$ cat config.mk
export PLATFORM = ihp-sg13g2
export DESIGN_NAME = pll_lock_supervisor
export DESIGN_NICKNAME = d
export VERILOG_FILES = /design/src/rtl/pll_supervisor_pkg.sv /design/src/rtl/pll_lock_supervisor_sync_ff.sv /design/src/rtl/pll_lock_supervisor.sv
export SDC_FILE = /design/constraint.sdc
export NUM_CORES = 1
export LEC_CHECK = 0
export ABC_CLOCK_PERIOD_IN_PS = 1350
export BUFFER_PORTS_ARGS = -buffer_cell sg13g2_buf_2
export CAP_MARGIN = 20
export CELL_PAD_IN_SITES_DETAIL_PLACEMENT = 1
export CELL_PAD_IN_SITES_GLOBAL_PLACEMENT = 1
export CORE_AREA = 20 20 83 86
export DETAILED_ROUTE_END_ITERATION = 7
export DIE_AREA = 0 0 103 106
export PLACE_DENSITY = 0.71
export SYNTH_ARGS = -nofsm -noshare
export SYNTH_HDL_FRONTEND = slang
export SYNTH_SLANG_ARGS = --single-unit
$ cat constraint.sdc
create_clock -name clk -period 1.35 [get_ports clk]
set_clock_uncertainty 0.05 [all_clocks]
set_input_delay 0.0675 -clock clk [delete_from_list [all_inputs] [get_ports clk]]
set_output_delay 0.0675 -clock clk [all_outputs]
set_load 0.005 [all_outputs]
$ cat src/rtl/pll_supervisor_pkg.sv
// Shared types and defaults for the PLL lock supervisor and its helpers.
package pll_supervisor_pkg;

    localparam int unsigned DEFAULT_SYNC_STAGES   = 2;
    localparam int unsigned DEFAULT_STABLE_CYCLES = 1024;
    localparam int unsigned DEFAULT_CNT_W         = 8;

    typedef enum logic [1:0] {
        WAIT   = 2'd0,
        STABLE = 2'd1,
        RUN    = 2'd2,
        LOST   = 2'd3
    } state_e;

endpackage

$ cat src/rtl/pll_lock_supervisor_sync_ff.sv
// Multi-flop synchroniser for a single asynchronous bit; async active-low clear.
module sync_ff #(
    parameter int unsigned STAGES = 2
) (
    input  logic clk,
    input  logic rst_n,
    input  logic d_i,
    output logic q_o
);

    logic [STAGES-1:0] sync_q;

    always_ff @(posedge clk or negedge rst_n) begin
        if (!rst_n) begin
            sync_q <= '0;
        end else begin
            sync_q <= {sync_q[STAGES-2:0], d_i};
        end
    end

    assign q_o = sync_q[STAGES-1];

endmodule

$ cat src/rtl/pll_lock_supervisor.sv
// Qualifies PLL lock, releases the design reset after a stable window and reports lock loss.
// PLL_SUPERVISOR_LOSS_COUNTER_EN enables the saturating loss_count counter (tied to 0 otherwise).
module pll_lock_supervisor
    import pll_supervisor_pkg::*;
#(
    parameter int unsigned SYNC_STAGES   = DEFAULT_SYNC_STAGES,
    parameter int unsigned STABLE_CYCLES = DEFAULT_STABLE_CYCLES,
    parameter int unsigned CNT_W         = DEFAULT_CNT_W
) (
    input  logic             clk,
    input  logic             reset_n,
    input  logic             pll_locked,
    output logic             sys_reset_n,
    output logic             ready,
    output logic             lock_lost,
    output logic [CNT_W-1:0] loss_count
);

    localparam int unsigned SC_W = $clog2(STABLE_CYCLES);
    localparam logic [SC_W-1:0] SC_TERM = SC_W'(STABLE_CYCLES - 1);

    logic            locked_s;
    state_e          state_q, state_d;
    logic [SC_W-1:0] stable_cnt_q, stable_cnt_d;
    logic            sys_reset_n_q, sys_reset_n_d;
    logic            ready_q, ready_d;
    logic            lock_lost_q, lock_lost_d;

    sync_ff #(
        .STAGES (SYNC_STAGES)
    ) u_lock_sync (
        .clk   (clk),
        .rst_n (reset_n),
        .d_i   (pll_locked),
        .q_o   (locked_s)
    );

    // Terminal compare precedes the increment, so stable_cnt never wraps.
    always_comb begin
        state_d      = state_q;
        stable_cnt_d = stable_cnt_q;
        unique case (state_q)
            WAIT: begin
                stable_cnt_d = '0;
                if (locked_s) begin
                    state_d = STABLE;
                end
            end
            STABLE: begin
                if (!locked_s) begin
                    stable_cnt_d = '0;
                    state_d      = WAIT;
                end else if (stable_cnt_q == SC_TERM) begin
                    state_d = RUN;
                end else begin
                    stable_cnt_d = stable_cnt_q + SC_W'(1);
                end
            end
            RUN: begin
                if (!locked_s) begin
                    state_d = LOST;
                end
            end
            LOST: begin
                state_d = WAIT;
            end
            default: begin
                state_d = WAIT;
            end
        endcase

        sys_reset_n_d = (state_d == RUN);
        ready_d       = (state_d == RUN);
        lock_lost_d   = (state_d == LOST);
    end

    always_ff @(posedge clk or negedge reset_n) begin
        if (!reset_n) begin
            state_q       <= WAIT;
            stable_cnt_q  <= '0;
            sys_reset_n_q <= 1'b0;
            ready_q       <= 1'b0;
            lock_lost_q   <= 1'b0;
        end else begin
            state_q       <= state_d;
            stable_cnt_q  <= stable_cnt_d;
            sys_reset_n_q <= sys_reset_n_d;
            ready_q       <= ready_d;
            lock_lost_q   <= lock_lost_d;
        end
    end

    assign sys_reset_n = sys_reset_n_q;
    assign ready       = ready_q;
    assign lock_lost   = lock_lost_q;

`ifdef PLL_SUPERVISOR_LOSS_COUNTER_EN
    logic [CNT_W-1:0] loss_count_q, loss_count_d;

    // Count each entry into LOST, holding at all-ones.
    always_comb begin
        loss_count_d = loss_count_q;
        if ((state_d == LOST) && (loss_count_q != '1)) begin
            loss_count_d = loss_count_q + CNT_W'(1);
        end
    end

    always_ff @(posedge clk or negedge reset_n) begin
        if (!reset_n) begin
            loss_count_q <= '0;
        end else begin
            loss_count_q <= loss_count_d;
        end
    end

    assign loss_count = loss_count_q;
`else
    assign loss_count = '0;
`endif

endmodule

After elaboration in Yosys (flattened, before gate mapping):

Cells that the tools add are included.

* flip-flop bits (word level): 16
* bits of input ports: 3
* output and inout bits: 11
* logic and storage cells: 24

* add/sub/neg operators: 1
* equality and inequality tests: 7
* multiplexer cells: 8
* reduce and logical (&&, ||, !) cells: 3

Operators with widths (count)
* $mux W10: 2
* $pmux W10 S2: 1
* $add A10 B1 Y10 const B: 1
* $eq A10 B10 Y1 const B: 1
* $eq A2 B2 Y1 const B: 4
* $mux W2: 4
* $pmux W2 S4: 1
* $ne A3 B3 Y1 const B: 1
* $eq A2 B1 Y1 const B: 1
* $logic_not A2 Y1: 1
* $reduce_and A2 Y1: 1
* $reduce_bool A2 Y1: 1

Depth between registers and ports, before layout:

Gate-level depths: netlist of the first run.

* depth in word-level cells: 5
* depth in mapped cells: 5
* mapped depth without buffers: 4

Hierarchy:

Synthesis of the first run repeated with hierarchy kept, for this count alone.

* cell total of the unflattened synthesis: 92
* area total of the unflattened synthesis: 1502.3 µm²

By module, submodules not included
* pll_lock_supervisor: instances 1, cells an instance 90, area each 1404.3 µm², sequential area each 685.8 µm²
* sync_ff: instances 1, cells an instance 2, area each 98.0 µm², sequential area each 98.0 µm²

Worst setup path before layout of the first run:

OpenSTA, ideal clock, no wires.

* path kind: register to register
* start: reg stable_cnt_q[0]
* end: reg stable_cnt_q[0]
* library setup time: 0.117 ns
* arrival time: 0.899 ns
* required time: 1.183 ns
* setup slack: 0.284 ns
* cell stages (with the launch flop): 5
* path buffers: 0
* clock period less this slack: 1.066 ns
* cell sequence: dfrbpq_1 -> nand4_1 -> nor3_2 -> a21o_2 -> a21o_1

* longest elaborated chain between the ends: 4
* elaborated cells on any way between the ends: 7
* those cells by class: add/sub: 1; eq/ne: 2; mux: 3; reduce/logical: 1

Ends and longest elaborated chain
* from (decl): line pll_lock_supervisor.sv:24 `logic [SC_W-1:0] stable_cnt_q, stable_cnt_d;`
* from (signal assigned): line pll_lock_supervisor.sv:86 `stable_cnt_q <= stable_cnt_d;`
* $add A10 B1 Y10: line pll_lock_supervisor.sv:56 `stable_cnt_d = stable_cnt_q + SC_W'(1);`
* $mux W10: line pll_lock_supervisor.sv:53 `end else if (stable_cnt_q == SC_TERM) begin`
* $mux W10: line pll_lock_supervisor.sv:50 `if (!locked_s) begin`
* $pmux W10 S2: line pll_lock_supervisor.sv:42 `unique case (state_q)`

Parallel ways exist; a longest one is shown, timed or not. The select of a mux whose other input is x is not followed.
A chain may end at the register's enable or synchronous reset.

Worst setup path in the final report of the first run:

Ends and elaborated chain as after synthesis.

==> impl_metrics.env, run 1 <==
export IMPL_placeableCoreArea_mm2=0.00377
export IMPL_synth_comb_area_leader="simple AND/OR/NAND/NOR gates"
export IMPL_grt_usage_pct=3.81
export IMPL_syn2layout_area_growth_pct=8.58
export IMPL_rsz0062_at_grt="no"
export IMPL_design_area_mm2=0.00163
export IMPL_fin_cells=107
export IMPL_drive_gt1_share_pct=14.0
export IMPL_die_area_mm2=0.0109
export IMPL_die_h_um=106
export IMPL_critical_path_slowest_cell="nand4_1"
export IMPL_tns_ns=0
export IMPL_report_final_hold_viol_count=0
export IMPL_r2r_slack_ns=0.10
export IMPL_yosysUniqueCellTypes=26
export IMPL_rows=16
export IMPL_critPathMaxStageDelay_ns=0.30
export IMPL_worstHoldPathType="flip-flop to flip-flop"
export IMPL_yosys_area_top_type="dfrbpq_1"
export IMPL_ant_nets=0
export IMPL_clk_pin_slew_ns=0.05
export IMPL_htree_levels=2
export IMPL_status="finished clean"
export IMPL_syn_area_mm2=0.00150
export IMPL_syn_inst=93
export IMPL_routed_wl_mm=2.53
export IMPL_ys_warn_count=1
export IMPL_grt_first_pass_wirelength_mm=4.38
export IMPL_drc=0
export IMPL_fin_total_pwr_uw=882
export IMPL_path_cells="nand4_1 > nor3_2 > a21o_2 > a21o_1"
export IMPL_synth_compound_area_share_pct=16.4
export IMPL_final_common_cell="dfrbpq_1"
export IMPL_dr_pass1_iters=3
export IMPL_viasPerCell=6.09
export IMPL_boundaryPins=14
export IMPL_layout_common_cells="16 x dfrbpq_1, 10 x buf_2, 9 x o21ai_1"
export IMPL_die_w_um=103
export IMPL_metal3WireLength_mm=1.21
export IMPL_synthXorXnorAreaFrac_pct=0.966
export IMPL_synth_seq_area_share_pct=52.2
export IMPL_synth_top_cells_by_area="dfrbpq_1 52%, o21ai_1 5.4%, buf_1 4.8%"
export IMPL_antenna_diode_count=0
export IMPL_worst_setup_path_start_kind="flip-flop"
export IMPL_placed_area_mm2=0.00157
export IMPL_drt_iter0_drc=45
export IMPL_post_drt_wl_per_cell_um=23.7
export IMPL_drv_fanout=0
export IMPL_worstPathRequired_ns=1.36
export IMPL_post_synth_top_area_fraction_pct=52.2
export IMPL_gp_congestion=0.482
export IMPL_cp_max_fo=7
export IMPL_post_route_min_period_ns=1.25
export IMPL_antenna_found_initial=0
export IMPL_clock_sinks=16
export IMPL_cts_tree="done"
export IMPL_cts_buffers=5
export IMPL_first_global_vias=721
export IMPL_fmax_mhz=800
export IMPL_p_leak_nw=130
export IMPL_crit_arrival_ns=1.26
export IMPL_ir_worst_vdd_mv=2.58
export IMPL_post_route_period_util_pct=92.6
export IMPL_dp_cells=101
export IMPL_end_kind="flip-flop"
export IMPL_ys_seq_elements=16
export IMPL_clock_latency_ns=0.18
export IMPL_metal4_length_um=23
export IMPL_wl_metal2_mm=1.30
export IMPL_start_util_pct=39.8
export IMPL_clockBufferDepth=2
export IMPL_synth_mux_area_share_pct=1.21
export IMPL_slew_limit_headroom_pct=88.3
export IMPL_numPortBuffers=5
export IMPL_worstMarginPinSlew_ns=0.294
export IMPL_power_density_mw_per_mm2=540
export IMPL_synth_simple_area_share_pct=21.4
export IMPL_setup_viol=0
export IMPL_root_buffer="buf_2"
export IMPL_cts_setup_buffers=0
export IMPL_gr_total_overflow=0
export IMPL_grt_max_degree=9
export IMPL_critical_path_class="flip-flop to flip-flop"
export IMPL_finish_net_count=112
export IMPL_maxCapViolations=0
export IMPL_vias=652
export IMPL_avgSynthCellArea_um2=16.2
export IMPL_nWellTaps=0
export IMPL_drv_slew=0
export IMPL_final_core_util_pct=43.2
export IMPL_hpwl_mm=2.01
## state kept, by name, indices dropped and copies added (netlist names)
register            cells
lock_lost               1
ready                   1
stable_cnt_q           10
state_q                 2
u_lock_sync.sync_q      2
## per-stage QoR
| step | worst slack [ns] | hold WS, ns |
|---|---|---|
| 2_1_floorplan | 0.284 | 0.0497 |
| 5_1_grt | 0.00343 | 0.154 |
| 3_5_place_dp | 0.119 | 0.111 |
| 4_1_cts | 0.103 | 0.151 |
| 3_3_place_gp | 0.206 | 0.110 |
| 6_report | 0.100 | 0.149 |
## path summary, 6_finish.rpt
path,from,endpoint,cells after the start
min,u_lock_sync.sync_q[0],u_lock_sync.sync_q[1],0
max reg2reg,stable_cnt_q[0],stable_cnt_q[0],4
max in group asynchronous,reset_n,ready,2
min in group asynchronous,reset_n,u_lock_sync.sync_q[0],2
max,stable_cnt_q[0],stable_cnt_q[0],4
min reg2reg,u_lock_sync.sync_q[0],u_lock_sync.sync_q[1],0
## metal layers
metal / vias up / part of all wire (%) / track usage, %
Metal1: 345 / - / -
Metal2: 298 / 51 / 9.33
Metal3: 9 / 48 / 6.32
Metal4: 0 / 0.91 / 0
Metal5: - / 0 / 0
## worst max-delay path: cells and delay by family (launching register included)
| kind | cells | cell delay [ns] |
|---|---|---|
| compound gates | 2 | 0.29 |
| simple gates | 2 | 0.54 |
| flops | 1 | 0.25 |
## logic make-up (layout without fill, tap and decap cells)
kind of cell	Yosys count	count (layout)
compound gates	24	24
xor+xnor	1	1
buf+inv	17	24
flops	16	16
mux	1	1
other cells	1	8
simple gates	33	33
## cell usage after synthesis (all sizes together)
cell     n
nand4    2
and2     3
tielo    1
xor2     1
nand3    2
nand2b   2
and4     2
mux2     1
a22oi    2
nor3     2
dfrbpq  16
nor2b    3
nand2    5
inv      7
o21ai    9
or2      2
nand3b   2
nor4     1
buf     10
a21o     5
nor2     7
a21oi    8
## power breakdown
group / switching (mW) / total [mW] / internal [mW]
clock: 0.0980 / 0.171 / 0.0730
sequential: 0.0136 / 0.670 / 0.657
combinational: 0.0224 / 0.0399 / 0.0175
## final cells by class
class,instances,area (um^2)
multi-input combinational,59,601
sequential,16,784
fill,271,2140
clock buffer,5,45.4
timing repair buffer,12,105
inverter,7,38.1
tie,8,58.1
## timing repair
| item | 4_1_cts | 5_1_grt |
|---|---|---|
| hold buffers | 1 | 0 |
| endpoints found under the setup margin | 0 | 0 |
| hold endpoints to repair | 1 | 0 |
| resized for setup | 0 | 0 |
Note: power is estimated with default switching activity, not from simulation.
==> inputs of run 2 (changes only) <==
Settings changed: CTS_BUF_LIST set to sg13g2_buf_8.
==> impl_metrics.env, run 2 (synthesis gave the netlist of run 1 again) <==
export IMPL_path_cells="nand4_1 > nor3_2 > a21o_2 > a21o_1"
export IMPL_htree_levels=2
export IMPL_start_util_pct=39.8
export IMPL_power_density_mw_per_mm2=651
export IMPL_timing_hold_ws_ns=0.143
export IMPL_fmax_mhz=805
export IMPL_vias=656
export IMPL_final_core_util_pct=45.1
export IMPL_end_kind="flip-flop"
export IMPL_path_buf_inv=0
export IMPL_clk_pin_slew_ns=0.02
export IMPL_drt_iter0_drc=48
export IMPL_gp_congestion=0.482
export IMPL_rr_endpoint="stable_cnt_q[0]"
export IMPL_gr_total_overflow=0
export IMPL_critical_path_class="flip-flop to flip-flop"
export IMPL_report_final_hold_viol_count=0
export IMPL_hpwl_mm=2.01
export IMPL_drv_fanout=0
export IMPL_rsz0062_at_grt="no"
export IMPL_reg_top3="stable_cnt_q: 10 flops, state_q: 2 flops, u_lock_sync.sync_q: 2 flops"
export IMPL_r2r_slack_ns=0.11
export IMPL_slew_limit_headroom_pct=88.2
export IMPL_grt_max_degree=9
export IMPL_syn2layout_area_growth_pct=13.4
export IMPL_p_leak_nw=127
export IMPL_cp_top_family="simple AND/OR/NAND/NOR gates"
export IMPL_drv_slew=0
export IMPL_root_buffer="buf_8"
export IMPL_startpoint="stable_cnt_q[0]"
export IMPL_ir_worst_vdd_mv=3.66
export IMPL_drc=0
export IMPL_crit_arrival_ns=1.21
export IMPL_grt_first_pass_wirelength_mm=4.40
export IMPL_worst_path_stages=4
export IMPL_cts_resized=0
export IMPL_die_area_mm2=0.0109
export IMPL_grt_usage_pct=3.82
export IMPL_cp_max_fo=7
export IMPL_placeableCoreArea_mm2=0.00377
export IMPL_antenna_diode_count=0
export IMPL_worst_setup_path_start_kind="flip-flop"
export IMPL_viasPerCell=6.13
export IMPL_critPathMaxStageDelay_ns=0.30
export IMPL_post_drt_wl_per_cell_um=24.2
export IMPL_rr_startpoint="stable_cnt_q[0]"
export IMPL_dr_pass1_iters=4
export IMPL_final_common_cell="dfrbpq_1"
export IMPL_rr_worst_depth=4
export IMPL_maxCapViolations=0
export IMPL_clock_sinks=16
export IMPL_layout_common_cells="16 x dfrbpq_1, 9 x o21ai_1, 8 x tielo"
export IMPL_antenna_found_initial=0
export IMPL_die_w_um=103
export IMPL_worstMarginPinSlew_ns=0.295
export IMPL_cts_setup_buffers=0
export IMPL_tns_ns=0
export IMPL_fin_total_pwr_mw=1.11
export IMPL_status="finished clean"
export IMPL_die_h_um=106
export IMPL_first_global_vias=724
export IMPL_drive_gt1_share_pct=14.0
export IMPL_routed_wl_mm=2.59
export IMPL_clockBufferDepth=2
export IMPL_critical_path_slowest_cell="nand4_1"
export IMPL_finish_net_count=112
export IMPL_nWellTaps=0
export IMPL_setup_viol=0
export IMPL_cts_hold_buf=1
export IMPL_cts_tree="done"
export IMPL_worstHoldPathType="flip-flop to flip-flop"
export IMPL_numPortBuffers=5
export IMPL_post_route_period_util_pct=92.0
export IMPL_clock_latency_ns=0.14
export IMPL_worstPathRequired_ns=1.32
export IMPL_largest_reg_flops=10
export IMPL_post_route_min_period_ns=1.24
export IMPL_largest_register="stable_cnt_q"
export IMPL_endpoint="stable_cnt_q[0]"
export IMPL_boundaryPins=14
export IMPL_ant_nets=0
export IMPL_rows=16
export IMPL_cts_buffers=5
-- run 2: cell types whose count changed in the layout (fill, tap and decap cells not counted) --
cell   before  now
buf_2      10    5
buf_8       0    5
-- run 2: layer usage --
layer   global-route usage [%]  wire (um)  share of wire (%)  up-vias
Metal1                       -          -                  -      343
Metal5                       0          0                  0        -
Metal2                    9.47       1340                 52      307
Metal3                    6.29       1230                 47        6
Metal4                       0         25               0.97        0
-- run 2: worst register-to-register path, stage delays in order, from the launching register on --
cell,delay (ns)
dfrbpq_1,0.24
nand4_1,0.30
nor3_2,0.24
a21o_2,0.19
a21o_1,0.11
-- run 2: cell type report --
class / instances / area, um^2
clock buffer: 5 / 118
fill: 266 / 2070
inverter: 7 / 38.1
multi-input combinational: 59 / 601
sequential: 16 / 784
tie: 8 / 58.1
timing repair buffer: 12 / 105
-- run 2: power by group --
part | internal, mW | total [mW] | switching [mW]
Sequential | 0.661 | 0.674 | 0.0135
Combinational | 0.0175 | 0.0400 | 0.0225
Clock | 0.272 | 0.395 | 0.123
-- run 2: metrics by stage --
stage	std cells	setup slack (ns)	area, um^2
3_3_place_gp	101	0.206	1570
5_1_grt	107	0.0172	1700
6_report	107	0.108	1700
2_1_floorplan	100	0.284	1550
3_5_place_dp	101	0.119	1570
4_1_cts	107	0.107	1700
-- run 2: how the worst min path moves through the flow --
stage / endpoint / from / depth (start not counted) / slack [ns]
floorplan: u_lock_sync.sync_q[0] / pll_locked / 0 / 0.05
global placement: u_lock_sync.sync_q[0] / pll_locked / 1 / 0.11
detailed placement: u_lock_sync.sync_q[0] / pll_locked / 1 / 0.11
CTS: u_lock_sync.sync_q[1] / u_lock_sync.sync_q[0] / 0 / 0.14
global route: u_lock_sync.sync_q[1] / u_lock_sync.sync_q[0] / 0 / 0.15
finish: u_lock_sync.sync_q[1] / u_lock_sync.sync_q[0] / 0 / 0.14
==> inputs of run 3 (changes only) <==
Settings changed: ABC_AREA set to 1, PLACE_DENSITY 0.71 to 0.68.
==> impl_metrics.env, run 3 <==
export IMPL_status="finished clean"
export IMPL_root_buffer="buf_8"
export IMPL_grt_usage_pct=3.17
export IMPL_syn2layout_area_growth_pct=17.3
export IMPL_yosysUniqueCellTypes=14
export IMPL_rr_startpoint="stable_cnt_q[0]"
export IMPL_post_drt_wl_per_cell_um=18.9
export IMPL_rows=16
export IMPL_final_core_util_pct=43.3
export IMPL_post_route_min_period_ns=1.22
export IMPL_cts_tree="done"
export IMPL_synth_ff_type="dfrbpq_1"
export IMPL_layout_common_cells="27 x nand2_1, 16 x dfrbpq_1, 12 x inv_1"
export IMPL_reg_top3="stable_cnt_q: 10 flops, state_q: 2 flops, u_lock_sync.sync_q: 2 flops"
export IMPL_drt_iter0_drc=28
export IMPL_final_common_cell="nand2_1"
export IMPL_drv_slew=0
export IMPL_post_synth_top_area_fraction_pct=56.3
export IMPL_tns_ns=0
export IMPL_clk_pin_slew_ns=0.02
export IMPL_rsz0062_at_grt="no"
export IMPL_antenna_found_initial=0
export IMPL_endpoint="stable_cnt_q[1]"
export IMPL_boundaryPins=14
export IMPL_die_h_um=106
export IMPL_nFillCells=282
export IMPL_rr_endpoint="stable_cnt_q[1]"
export IMPL_critical_path_class="flip-flop to flip-flop"
export IMPL_report_final_hold_viol_count=0
export IMPL_yosys_area_top_type="dfrbpq_1"
export IMPL_power_density_mw_per_mm2=655
export IMPL_syn_inst=94
export IMPL_rr_worst_depth=9
export IMPL_finish_net_count=118
export IMPL_worstMarginPinSlew_ns=0.215
export IMPL_worstPathRequired_ns=1.32
export IMPL_hpwl_mm=1.73
export IMPL_clock_latency_ns=0.14
export IMPL_slew_limit_headroom_pct=91.4
export IMPL_startpoint="stable_cnt_q[0]"
export IMPL_worst_setup_path_start_kind="flip-flop"
export IMPL_clock_sinks=16
export IMPL_ant_nets=0
export IMPL_die_area_mm2=0.0109
export IMPL_ir_worst_vdd_mv=5.43
export IMPL_ys_seq_elements=16
export IMPL_crit_arrival_ns=1.19
export IMPL_avgSynthCellArea_um2=14.8
export IMPL_post_route_period_util_pct=90.2
export IMPL_yosysMostFrequentCell="nand2_1"
export IMPL_numPortBuffers=5
export IMPL_ys_warn_count=1
export IMPL_fin_total_pwr_mw=1.07
export IMPL_largest_register="stable_cnt_q"
export IMPL_htree_levels=2
export IMPL_drive_gt1_share_pct=14.2
export IMPL_drc=0
export IMPL_viasPerCell=5.05
export IMPL_p_leak_nw=129
export IMPL_die_w_um=103
export IMPL_grt_first_pass_wirelength_mm=3.66
export IMPL_worstHoldPathType="input pin to async pin"
export IMPL_r2r_slack_ns=0.13
export IMPL_cts_buffers=5
export IMPL_grt_max_degree=9
export IMPL_cp_max_fo=4
export IMPL_start_util_pct=36.9
export IMPL_gr_total_overflow=0
export IMPL_routed_wl_mm=2.14
export IMPL_setup_viol=0
export IMPL_first_global_vias=637
export IMPL_dr_pass1_iters=3
export IMPL_gp_congestion=0.488
export IMPL_synth_top_cells_by_area="dfrbpq_1 56%, nand2_1 14%, buf_1 4.7%"
export IMPL_synth_top_cells_by_count="27 x nand2_1, 16 x dfrbpq_1, 12 x inv_1"
export IMPL_antenna_diode_count=0
export IMPL_largest_reg_flops=10
export IMPL_maxCapViolations=0
export IMPL_clockBufferDepth=2
export IMPL_syn_area_mm2=0.00139
export IMPL_placeableCoreArea_mm2=0.00377
export IMPL_drv_fanout=0
export IMPL_vias=571
export IMPL_end_kind="flip-flop"
export IMPL_fmax_mhz=821
export IMPL_synth_seq_area_share_pct=56.3
export IMPL_nWellTaps=0
## run 3: changes by cell type in the layout (fill, tap and decap cells not counted), sizes merged, moves of 3 or more
cell / delta
buf: +4
inv: +5
a21oi: -4
a21o: -5
nand2b: +3
o21ai: -8
nand2: +24
and2: -3
nand3: +5
## run 3: worst max-delay path, cell delays in order (launching register included)
cell and delay [ns]:
dfrbpq_1 0.20, nand2_2 0.09, nor3_2 0.10, nand4_1 0.16, nor3_2 0.11, nand3_1 0.13
nand2_2 0.06, buf_2 0.10, nand2_1 0.05, nand2_1 0.03
## run 3: power breakdown
| part | internal (mW) | total, mW | switching, mW |
|---|---|---|---|
| Combinational | 0.00819 | 0.0236 | 0.0154 |
| Clock | 0.272 | 0.396 | 0.124 |
| Sequential | 0.647 | 0.649 | 0.00278 |
## run 3: timing repair
item                                    in CTS  in global routing
endpoints found under the setup margin       0                  4
hold buffers                                 1                  0
resized for setup                            0                  1
setup buffers                                0                  3
endpoints found under the hold margin        1                  0
## run 3: final cells by class
class                      instances  area, um^2  area share [%]
multi-input combinational         56         470            28.8
inverter                          12        65.3            4.00
tie                                8        58.1            3.56
timing repair buffer              16         138            8.44
sequential                        16         784            48.0
clock buffer                       5         118            7.22
## run 3: how the worst min path moves through the flow
| stage | end | cells past startpoint |
|---|---|---|
| final | stable_cnt_q[9] | 1 |
| after global routing | stable_cnt_q[9] | 1 |
| after CTS | stable_cnt_q[9] | 1 |
| after detailed placement | u_lock_sync.sync_q[0] | 1 |
| after global placement | u_lock_sync.sync_q[0] | 1 |
| after floorplan | u_lock_sync.sync_q[0] | 0 |
## run 3: logic make-up after synthesis
group	Yosys count	synth area share, %
other cells	1	0.522
compound gates	5	3.26
flops	16	56.3
buf+inv	21	9.39
simple gates	51	30.5
## run 3: per-layer routing
| metal | vias up | wire, um | GRT usage [%] |
|---|---|---|---|
| Metal1 | 324 | - | - |
| Metal2 | 247 | 1190 | 8.23 |
| Metal3 | 0 | 949 | 4.94 |
| Metal4 | 0 | 0 | 0 |
| Metal5 | - | 0 | 0 |
## run 3: metrics by stage
stage	cell area, um^2	instances	hold WS [ns]	setup WS [ns]
global route	1630	113	0.0478	0.0226
CTS	1610	110	0.0486	0.0208
floorplan	1440	101	0.0497	0.212
detailed placement	1470	104	0.109	0.0350
global placement	1470	104	0.110	0.108
finish	1630	113	0.0506	0.132
